$ cat src/rtl/timer_pkg.sv
// Shared definitions for the BCD countdown timer: digit width, BCD limit,
// FSM state encoding and the per-digit clamp helper.
package timer_pkg;
  localparam int DIGIT_W = 4;
  localparam logic [DIGIT_W-1:0] BCD_MAX = 4'd9;

  typedef enum logic [1:0] {
    ST_IDLE    = 2'd0,
    ST_RUN     = 2'd1,
    ST_EXPIRED = 2'd2
  } state_t;

  function automatic logic [DIGIT_W-1:0] bcd_clamp(input logic [DIGIT_W-1:0] d);
    return (d > BCD_MAX) ? BCD_MAX : d;
  endfunction
endpackage

$ cat src/rtl/bcd_digit_cell.sv
// One BCD digit of the countdown chain: loads, reloads or decrements with
// 0 -> 9 wrap. The borrow decision is made by the top level.
module bcd_digit_cell
  import timer_pkg::*;
(
  input  logic               clk,
  input  logic               rst,
  input  logic               load,
  input  logic [DIGIT_W-1:0] load_val,
  input  logic               dec_en,
  input  logic               reload_en,
  output logic [DIGIT_W-1:0] digit,
  output logic               is_zero
);
  always_ff @(posedge clk) begin
    if (rst)
      digit <= '0;
    else if (load || reload_en)
      digit <= load_val;
    else if (dec_en)
      digit <= (digit == '0) ? BCD_MAX : digit - 1'b1;
  end

  assign is_zero = (digit == '0);
endmodule

$ cat src/rtl/bcd_countdown_timer.sv
// Cascaded BCD countdown timer: FSM, preset register, borrow chain and
// expiry detect around NUM_DIGITS digit cells.
module bcd_countdown_timer
  import timer_pkg::*;
#(
  parameter int NUM_DIGITS  = 4,
  parameter int AUTO_RELOAD = 0
) (
  input  logic                          clk,
  input  logic                          rst,
  input  logic                          load,
  input  logic [DIGIT_W*NUM_DIGITS-1:0] value_in,
  input  logic                          dec,
  input  logic                          hold,
  output logic [DIGIT_W*NUM_DIGITS-1:0] value_out,
  output logic                          running,
  output logic                          timeout,
  output logic                          expired
);
  state_t state_q, state_d;
  logic [NUM_DIGITS-1:0][DIGIT_W-1:0] load_clamp, preset_q, cell_val, digit_q;
  logic [NUM_DIGITS-1:0] is_zero, lower_zero, dec_en, one_chk;
  logic accept, cnt_is_one, expire, reload_en, load_nz, timeout_q;

  // Load wins over dec, so a coincident dec never reaches the chain.
  assign accept    = dec & ~hold & ~load & (state_q == ST_RUN);
  assign expire    = accept & cnt_is_one;
  assign reload_en = expire & (AUTO_RELOAD != 0);
  assign load_nz   = |load_clamp;

  always_comb begin
    one_chk    = is_zero;
    one_chk[0] = (digit_q[0] == 4'd1);
    cnt_is_one = &one_chk;
  end

  genvar k;
  generate
    for (k = 0; k < NUM_DIGITS; k++) begin : g_digit
      assign load_clamp[k] = bcd_clamp(value_in[k*DIGIT_W +: DIGIT_W]);
      if (k == 0) begin : g_lsd
        assign lower_zero[k] = 1'b1;
      end else begin : g_upper
        assign lower_zero[k] = lower_zero[k-1] & is_zero[k-1];
      end
      assign dec_en[k]   = accept & ~reload_en & lower_zero[k];
      assign cell_val[k] = load ? load_clamp[k] : preset_q[k];

      bcd_digit_cell u_cell (
        .clk       (clk),
        .rst       (rst),
        .load      (load),
        .load_val  (cell_val[k]),
        .dec_en    (dec_en[k]),
        .reload_en (reload_en),
        .digit     (digit_q[k]),
        .is_zero   (is_zero[k])
      );
    end
  endgenerate

  always_comb begin
    state_d = state_q;
    if (load)
      state_d = load_nz ? ST_RUN : ST_EXPIRED;
    else if (expire)
      state_d = (AUTO_RELOAD != 0) ? ST_RUN : ST_EXPIRED;
  end

  always_ff @(posedge clk) begin
    if (rst) begin
      state_q   <= ST_IDLE;
      preset_q  <= '0;
      timeout_q <= 1'b0;
    end else begin
      state_q   <= state_d;
      timeout_q <= expire;
      if (load)
        preset_q <= load_clamp;
    end
  end

  assign value_out = digit_q;
  assign running   = (state_q == ST_RUN);
  assign expired   = (state_q == ST_EXPIRED);
  assign timeout   = timeout_q;
endmodule

$ cat config.mk
export PLATFORM = ihp-sg13g2
export DESIGN_NAME = bcd_countdown_timer
export DESIGN_NICKNAME = d
export VERILOG_FILES = /design/src/rtl/timer_pkg.sv /design/src/rtl/bcd_digit_cell.sv /design/src/rtl/bcd_countdown_timer.sv
export SDC_FILE = /design/constraint.sdc
export NUM_CORES = 1
export LEC_CHECK = 0
export BUFFER_PORTS_ARGS = -buffer_cell sg13g2_buf_2
export CORE_MARGIN = 20
export CORE_UTILIZATION = 50
export CTS_CLUSTER_DIAMETER = 40
export DETAILED_ROUTE_END_ITERATION = 16
export HOLD_SLACK_MARGIN = 0.1
export PLACE_DENSITY_LB_ADDON = 0.15
export RECOVER_POWER = 100
export SLEW_MARGIN = 20
export SYNTH_ARGS = -nofsm -noshare
export SYNTH_HDL_FRONTEND = slang
export SYNTH_SLANG_ARGS = --single-unit
export TNS_END_PERCENT = 30
$ cat constraint.sdc
create_clock -name clk -period 2.2 [get_ports clk]
set_input_delay 0.44 -clock clk [delete_from_list [all_inputs] [get_ports clk]]
set_output_delay 0.44 -clock clk [all_outputs]
set_load 0.02 [all_outputs]
==> results_dict.tcl, run 1 <==
set metrics [dict create \
    post_synth_xor_area_fraction 0.0120 \
    timing.reg2reg.worst_path_depth 4 \
    vdd_ir_drop_max_mv 3.54 \
    switching_power_uw 179 \
    yosysTopAreaCellShare 0.385 \
    start_util 0.544 \
    die_area_mm2 0.0120 \
    flow.area_growth_from_synthesis_pct 20.1 \
    final-hold-violation-count 0 \
    hp-class "flop to flop" \
    amount_of_wire_on_metal4_after_detailed_routing_um 398 \
    pins_over_their_fanout_limit 0 \
    power_density_mw_per_mm2 264 \
    flip_flop_and_latch_count_after_synthesis 19 \
    report.final.setup_viol 0 \
    detail_route.vias_per_cell 6.40 \
    maxClockFrequency_mhz 679 \
    synth_seq_area_share 0.385 \
    grt_start_max_net_pins 9 \
    via_count_of_the_first_global_routing_pass 1475 \
    buffers_added_on_ports 39 \
    worstMarginPinSlew_ns 0.519 \
    number_of_buffers_inserted_during_clock_tree_synthesis 5 \
    internal-power_uw 589 \
    slew_viol_final 0 \
    tritoncts_num_sinks 19 \
    status "complete, no violations" \
    clk_network_pwr_share 0.160 \
    final_net_count 254 \
    reg2reg_to "g_digit[2].u_cell.digit[3]" \
    antenna_found_initial 0 \
    netlist_area_mm2 0.00241 \
    switching_share 0.233 \
    pre_cts_slack_ns 0.790 \
    tapCellCount 0 \
    seq_power_share 0.662 \
    route.detailed.drc 0 \
    total_number_of_placement_rows 17 \
    post_synth_mux_area_share 0.0376 \
    dominantRegCellSynth "dfrbpq_1" \
    h-tree-depth 2 \
    metal3WireLength_um 2760 \
    gp_congestion 0.557 \
    cts-root-to-sink-buffers 2 \
    setup_total_negative_slack_ns 0 \
    core_region_mm2 0.00444 \
    period_minus_slack_ns 1.47 \
    postCtsHoldBufs 0 \
    list_of_most_frequent_post_synthesis_cells "dfrbpq_1, o21ai_1, nor3_1, nor2_1, a21oi_1" \
    grt_first_pass_wirelength_um 9230 \
    ioPinCount 40 \
    arrival_ns 1.50 \
    max-slew-margin-rel 0.793 \
    synth_area_leader_cell "dfrbpq_1" \
    share_comb_of_total_power 0.179 \
    critical_path_required_ns 2.23 \
    register_to_register_path_setup_slack_ns 0.73 \
    yosysMostFrequentCell "dfrbpq_1" \
    critical_path_maximum_fanout 8 \
    drt_pass1_iterations 4 \
    final_antenna_net_count 0 \
    cts_tree "done" \
    fp.dieW_um 109 \
    vias 1484 \
    synth_comb_area_leader "simple AND/OR/NAND/NOR gates" \
    startpoint "g_digit[0].u_cell.digit[0]" \
    grt_remaining_overflow 0 \
    rsz0062_at_grt "no" \
    post_drt_wl_per_cell_um 25.3 \
    clk_pin_slew_worst_paths_ns 0.06 \
    routed_wirelength_um 5870 \
    n_fill_cell 254 \
    timing_worst_setup_path_type "flop to flop" \
    synth.area.top_cells "dfrbpq_1, o21ai_1, nor3_1" \
    cts_repair_resize_count 0 \
    cts_setup_buffers 0 \
    antenna_diode_count 0 \
    post_synth_and_or_nand_nor_area_fraction 0.381 \
    drv_cap 0 \
    clock_latency_ns 0.19 \
    cp-end-kind "flop" \
    grtUsageTotal 0.0685 \
    ys.warnings.count 1 \
    synth_area_per_cell_um2 14.5 \
    first_iteration_detailed_routing_drc_count 98 \
    post_route_cells_drive_above_1_share 0.112 \
    critPathCapture "g_digit[2].u_cell.digit[3]" \
    drt-metal2-wl_um 2710 \
    static-leakage-power_uw 0.104 \
    post-dp-hpwl_um 4830 \
    mapped_cells 167 \
    synth_compound_gate_area_share 0.147 \
    setup_slack_ns 0.727 \
    startpoint_type "flop" \
    clock-skew-final_ns 0.0140 \
    timing.final.crit_share 0.670 \
    netlist-cell-type-count 31 \
    die_height_um 109 \
    root_buffer "buf_2" \
    reg2reg_from "g_digit[0].u_cell.digit[0]" \
]
[sequential cells by signal (all words and copies together) (netlist names)]
name                  cells
state_q                   2
g_digit.u_cell.digit     16
timeout                   1
[logic make-up after synthesis]
kind of cell / Yosys count
other cells: 1
xor+xnor: 2
mux: 5
buf+inv: 13
compound gates: 35
simple gates: 92
flops: 19
[cell usage in the layout, fill, tap and decap left out, types with 2 or more instances in the layout]
cell and n:
a21oi_1 10, a221oi_1 6, and2_1 6, and4_1 2
buf_1 28, buf_2 23, dfrbpq_1 19, inv_1 9
mux2_1 5, nand2_1 7, nand2b_1 7, nand3_1 9
nand4_1 7, nor2_1 11, nor2b_1 7, nor3_1 14
nor4_1 10, nor4_2 2, o21ai_1 17, or2_1 4
or4_1 2, tiehi 19
[power groups by stage]
| stage | Clock, uW | Combinational [uW] | Sequential, uW |
|---|---|---|---|
| 2_1_floorplan | 0 | 77.8 | 521 |
| 3_3_place_gp | 0 | 137 | 514 |
| 3_5_place_dp | 0 | 141 | 516 |
| 4_1_cts | 127 | 142 | 508 |
| 5_1_grt | 137 | 151 | 509 |
| 6_report | 122 | 137 | 508 |
[stage by stage]
stage	power (uW)	utilization	hold WS (ns)	instance area [um^2]	cells
after global routing	798	0.653	0.358	2900	232
after global placement	652	0.656	0.310	2910	226
final	767	0.653	0.320	2900	232
after floorplan	599	-	0.292	2550	185
after detailed placement	657	0.656	0.310	2910	226
after CTS	776	0.667	0.325	2960	232
[per-layer routing]
layer	global-route usage	share of wire
Metal5	0	0.0014
Metal4	0	0.068
Metal3	0.115	0.47
Metal2	0.166	0.46
[worst min-delay path by stage]
stage	start	end	slack [ns]	cells after the start
after floorplan	state_q[0]	state_q[0]	0.29	2
after global placement	state_q[0]	state_q[0]	0.31	2
after detailed placement	state_q[0]	state_q[0]	0.31	2
after CTS	state_q[0]	state_q[0]	0.32	2
after global routing	state_q[0]	state_q[0]	0.36	2
final	state_q[0]	state_q[0]	0.32	2
[area by class of cell]
| cell class | count | area, um^2 | share of cell area |
|---|---|---|---|
| Clock buffer | 5 | 45.4 | 0.0156 |
| Clock inverter | 1 | 5.44 | 0.00188 |
| Inverter | 8 | 43.5 | 0.0150 |
| Timing Repair Buffer | 46 | 367 | 0.126 |
| Multi-Input combinational cell | 134 | 1370 | 0.473 |
| Sequential cell | 19 | 931 | 0.321 |
| Tie cell | 19 | 138 | 0.0475 |
[worst max-delay path, stage by stage (launching register included)]
cell	delay (ns)
dfrbpq_1	0.25
or4_1	0.27
nor3_1	0.42
a21oi_1	0.17
nor4_1	0.20
No activity file was read; power rests on OpenSTA's default activity.
==> inputs of run 2 (changes only) <==
CORE_UTILIZATION = 48   (was 50)
clock period = 1.25 ns   (was 2.2 ns; I/O delays follow)
==> run 2 against run 1 <==
Sequential cell count unchanged. Core utilization shrank 2.0 points. Maximum frequency rose by 26%. First-iteration DRC count increased by 20%. Clock skew decreased by 0.0085 ns. Hold slack got worse by 0.048 ns. Sequential share of layout area is 1.3 points lower. Setup slack got worse by 0.65 ns. Global-route usage about the same. Largest cell class unchanged.
==> results_dict.tcl, run 2 (synthesized netlist as in run 1, its figures left out) <==
set metrics [dict create \
    gp_congestion 0.534 \
    tritoncts_num_sinks 19 \
    cts_tree "done" \
    status "complete, no violations" \
    period_minus_slack_ns 1.17 \
    critical_path_maximum_fanout 7 \
    route.detailed.drc 0 \
    max_reg_flops 16 \
    critical_path.cell_chain "or4_1, nor3_2, buf_1, a21o_1, and4_1" \
    power_density_mw_per_mm2 474 \
    post_route_cells_drive_above_1_share 0.153 \
    hp-class "primary input to flop" \
    die_area_mm2 0.0123 \
    maxClockFrequency_mhz 855 \
    tapCellCount 0 \
    top_register "g_digit.u_cell.digit" \
    switching_share 0.224 \
    final_antenna_net_count 0 \
    clk_network_pwr_share 0.201 \
    post_drt_wl_per_cell_um 24.0 \
    layout_commonest_cell "buf_1" \
    max-slew-margin-rel 0.892 \
    flow.area_growth_from_synthesis_pct 25.8 \
    root_buffer "buf_4" \
    report.final.setup_viol 0 \
    grt_remaining_overflow 0 \
    grt_start_max_net_pins 9 \
    worst_path_max_delay_cell "or4_1" \
    worst_hold_slack_after_final_layout_ns 0.271 \
    buffers_added_on_ports 39 \
    clock-skew-final_ns 0.00550 \
    detail_route.vias_per_cell 6.12 \
    worstMarginPinSlew_ns 0.271 \
    mostFrequentLayoutCells "buf_1, buf_2, tiehi" \
    final_std_cells_w_o_fill 242 \
    cts-root-to-sink-buffers 2 \
    critical_path_required_ns 1.32 \
    antenna_found_initial 0 \
    vdd_ir_drop_max_mv 3.22 \
    n_fill_cell 281 \
    fp.dieW_um 111 \
    switching_power_uw 323 \
    ioPinCount 40 \
    pins_over_their_fanout_limit 0 \
    cp-end-kind "flop" \
    startpoint_of_the_most_critical_hold_path "value_in[6]" \
    slew_viol_final 0 \
    start_util 0.503 \
    clock_latency_ns 0.19 \
    clk_pin_slew_worst_paths_ns 0.04 \
    critical_path_s_largest_stage_delay_ns 0.25 \
    drt_pass1_iterations 4 \
    die_height_um 111 \
    final-hold-violation-count 0 \
    routed_wirelength_um 5810 \
    multi_input_comb_area_mm2 0.00140 \
    hold_end "g_digit[1].u_cell.digit[2]" \
    reg2reg_from "g_digit[0].u_cell.digit[2]" \
    vias 1480 \
    setup_total_negative_slack_ns 0 \
    startpoint "g_digit[0].u_cell.digit[2]" \
    seq_power_share 0.622 \
    final_net_count 264 \
    share_comb_of_total_power 0.177 \
    rsz0062_at_grt "no" \
    grt_first_pass_wirelength_um 9190 \
    number_of_buffers_inserted_during_clock_tree_synthesis 5 \
    sequential_cell_area_um2 934 \
    arrival_ns 1.24 \
    timing_worst_setup_path_type "flop to flop" \
    total_number_of_placement_rows 18 \
    postCtsHoldBufs 0 \
    worst_hold_path.num_cells 3 \
    antenna_diode_count 0 \
    drv_cap 0 \
    first_iteration_detailed_routing_drc_count 118 \
    post-dp-hpwl_um 4710 \
    timing.final.crit_share 0.936 \
    grtUsageTotal 0.0683 \
    static-leakage-power_uw 0.119 \
    via_count_of_the_first_global_routing_pass 1522 \
    total_instance_count_after_detailed_placement 233 \
    h-tree-depth 2 \
    register_to_register_path_setup_slack_ns 0.08 \
    core_region_mm2 0.00480 \
    startpoint_type "flop" \
    timing.reg2reg.worst_path_depth 5 \
    reg2reg_to "g_digit[3].u_cell.digit[0]" \
    internal-power_uw 1120 \
]
[run 2: cell types whose count changed in the layout (fill, tap and decap cells not counted)]
cell      before  now
nor4_2         2    3
nor3_2         0    1
inv_1          9    8
buf_1         28   33
dfrbpq_1      19   17
nor3_1        14   13
dfrbpq_2       0    2
buf_4          0    5
nor4_1        10    9
nand2b_1       7    6
inv_2          0    1
nand2b_2       1    2
[run 2: per-layer routing]
metal / track usage / vias to the layer above / wire, um / part of all wire
Metal3: 0.105 / 53 / 2580 / 0.44
Metal5: 0 / - / 0 / 0
Metal1: - / 765 / - / -
Metal4: 0.00356 / 0 / 265 / 0.046
Metal2: 0.175 / 662 / 2970 / 0.51
[run 2: how the worst max path moves through the flow]
stage	end	slack, ns	depth (start not counted)
floorplan	g_digit[1].u_cell.digit[2]	0.14	4
global placement	g_digit[1].u_cell.digit[3]	0.06	6
detailed placement	g_digit[1].u_cell.digit[3]	0.05	6
CTS	g_digit[1].u_cell.digit[2]	0.06	4
global route	g_digit[1].u_cell.digit[0]	0.002	5
finish	g_digit[3].u_cell.digit[0]	0.08	5
[run 2: repair_timing]
item,in CTS,in global routing
endpoints found under the setup margin,0,2
setup buffers,0,3
resized for setup,0,2
[run 2: metrics by stage]
step	util	total power (uW)	setup WS [ns]	cell area, um^2
2_1_floorplan	-	1050	0.136	2550
3_3_place_gp	0.619	1160	0.0610	2970
3_5_place_dp	0.619	1160	0.0544	2970
4_1_cts	0.635	1450	0.0588	3050
5_1_grt	0.633	1510	0.00210	3040
6_report	0.633	1440	0.0806	3040
[run 2: layout make-up]
cell class,instances,area share
tie cells,19,0.0454
inverters,8,0.0149
flip-flops and latches,19,0.307
multi-input cells,134,0.459
repair buffers,56,0.147
clock buffers,5,0.0239
clock inverters,1,0.00179
[run 2: power by group through the flow]
stage	clock network (uW)	registers (uW)	logic [uW]
global placement	0	901	255
floorplan	0	916	137
finish	290	896	254
detailed placement	0	904	257
CTS	300	895	258
global route	324	900	281
[run 2: critical path, delay by kind of cell (launching register included)]
family,cells,cell delay [ns]
flip-flops,1,0.22
AO/OA/AOI/OAI,1,0.10
buffers and inverters,1,0.13
AND/OR/NAND/NOR,3,0.60
==> inputs of run 3 (changes only) <==
PLACE_DENSITY = 0.77   (was unset)
PLACE_DENSITY_LB_ADDON = unset   (was 0.15)
SLEW_MARGIN = unset   (was 20)
==> run 3 against run 2 <==
Hold slack lost 0.021 ns. Combinational power about the same. Sequential cell count stayed put. Core utilization fell by 0.53 points. Critical endpoint is now g_digit[1].u_cell.digit[2]. Largest cell class unchanged.
==> results_dict.tcl, run 3 (synthesized netlist as in run 1, its figures left out) <==
set metrics [dict create \
    grt_first_pass_wirelength_um 9140 \
    worst_hold_path.num_cells 2 \
    arrival_ns 1.21 \
    clk_network_pwr_share 0.199 \
    root_buffer "buf_4" \
    share_comb_of_total_power 0.177 \
    n_fill_cell 278 \
    layout_commonest_cell "buf_1" \
    routed_wirelength_um 5800 \
    power_density_mw_per_mm2 475 \
    die_area_mm2 0.0123 \
    timing.reg2reg.worst_path_depth 5 \
    critical_path_maximum_fanout 8 \
    dpl-instance-area_mm2 0.00295 \
    worstMarginPinSlew_ns 0.295 \
    vdd_ir_drop_max_mv 5.23 \
    clock-skew-final_ns 0.00658 \
    vias 1484 \
    cts-root-to-sink-buffers 2 \
    clk_pin_slew_worst_paths_ns 0.04 \
    register_to_register_path_setup_slack_ns 0.09 \
    finish.instance_area_mm2 0.00301 \
    detail_route.vias_per_cell 6.24 \
    top_register "g_digit.u_cell.digit" \
    h-tree-depth 2 \
    grt_use_metal3 0.100 \
    totalPowerFinal_uw 1430 \
    via_count_of_the_first_global_routing_pass 1426 \
    tapCellCount 0 \
    period_minus_slack_ns 1.16 \
    post-dp-hpwl_um 4850 \
    critical_path_s_largest_stage_delay_ns 0.24 \
    grtUsagemetal2 0.179 \
    gr-usage-metal4 0 \
    start_util 0.503 \
    setup_total_negative_slack_ns 0 \
    slew_viol_final 0 \
    cp-end-kind "flop" \
    antenna_found_initial 0 \
    final_antenna_net_count 0 \
    gp_congestion 0.544 \
    grt_start_max_net_pins 9 \
    ioPinCount 40 \
    first_iteration_detailed_routing_drc_count 181 \
    worst_hold_slack_after_final_layout_ns 0.251 \
    drv_cap 0 \
    drt-metal2-wl_um 2860 \
    switching_power_uw 318 \
    max_reg_flops 16 \
    status "complete, no violations" \
    maxClockFrequency_mhz 861 \
    metal3WireLength_um 2540 \
    worst_path_max_delay_cell "or4_1" \
    drt_pass1_iterations 4 \
    max-slew-margin-rel 0.882 \
    fp.dieW_um 111 \
    post_route_cells_drive_above_1_share 0.134 \
    buffers_added_on_ports 39 \
    rsz0062_at_grt "no" \
    critical_path.cell_chain "or4_1, nor3_1, buf_8, nand4_1, a221oi_1" \
    static-leakage-power_uw 0.122 \
    hp-class "primary input to flop" \
    number_of_buffers_inserted_during_clock_tree_synthesis 5 \
    core_region_mm2 0.00480 \
    setup_slack_ns 0.0885 \
    grt_remaining_overflow 0 \
    flow.area_growth_from_synthesis_pct 24.8 \
    cts_tree "done" \
    grtUsageTotal 0.0671 \
    internal-power_uw 1110 \
    seq_power_share 0.625 \
    switching_share 0.222 \
    total_number_of_placement_rows 18 \
    tritoncts_num_sinks 19 \
    pins_over_their_fanout_limit 0 \
    amount_of_wire_on_metal4_after_detailed_routing_um 396 \
    clock_latency_ns 0.19 \
    report.final.setup_viol 0 \
    timing_worst_setup_path_type "flop to flop" \
    critical_path_required_ns 1.30 \
    die_height_um 111 \
    timing.final.crit_share 0.929 \
    pre_cts_slack_ns 0.0628 \
    postCtsHoldBufs 0 \
    final-hold-violation-count 0 \
    post_drt_wl_per_cell_um 24.4 \
    route.detailed.drc 0 \
    multi_input_comb_area_mm2 0.00139 \
    antenna_diode_count 0 \
    grt.busiest_layer "Metal2" \
    startpoint_type "flop" \
    sequential_cell_area_um2 931 \
    mostFrequentLayoutCells "buf_1, buf_2, dfrbpq_1, tiehi, o21ai_1" \
    final_net_count 260 \
]
-- run 3: cell count changes in the layout (fill, tap and decap cells not counted), sizes merged --
cell,change
buf,-4
-- run 3: path summary, 6_finish.rpt --
path	from	end
hold / removal	rst	state_q[1]
hold reg to reg	state_q[0]	state_q[0]
setup reg to reg	g_digit[0].u_cell.digit[2]	g_digit[1].u_cell.digit[2]
setup / recovery	g_digit[0].u_cell.digit[2]	g_digit[1].u_cell.digit[2]
-- run 3: stage by stage --
step / instances / util
2_1_floorplan: 185 / -
3_3_place_gp: 231 / 0.615
3_5_place_dp: 231 / 0.615
4_1_cts: 237 / 0.631
5_1_grt: 238 / 0.628
6_report: 238 / 0.628
-- run 3: layout make-up --
class	count	share of cell area
clock buffer	5	0.0241
tie	19	0.0458
sequential	19	0.309
multi-input combinational	134	0.462
inverter	8	0.0144
timing repair buffer	52	0.143
clock inverter	1	0.00181
-- run 3: repair_timing --
item	4_1_cts	5_1_grt
resized for setup	0	1
endpoints found under the setup margin	0	2
setup buffers	0	1
-- run 3: worst max-delay path, delay by kind of cell (launching register included) --
kind	cells	cell delay (ns)
AO/OA/AOI/OAI	1	0.16
buffers and inverters	1	0.13
flip-flops	1	0.22
AND/OR/NAND/NOR	3	0.52
-- run 3: power by group through the flow --
stage,registers (uW),logic (uW),clock network [uW]
finish,895,253,284
global route,900,276,317
CTS,895,257,293
detailed placement,904,256,0
global placement,901,252,0
floorplan,916,137,0
-- run 3: metal layers --
metal   share of wire  up-vias
Metal4          0.068        0
Metal1              -      759
Metal5              0        -
Metal2           0.49      659
Metal3           0.44       66
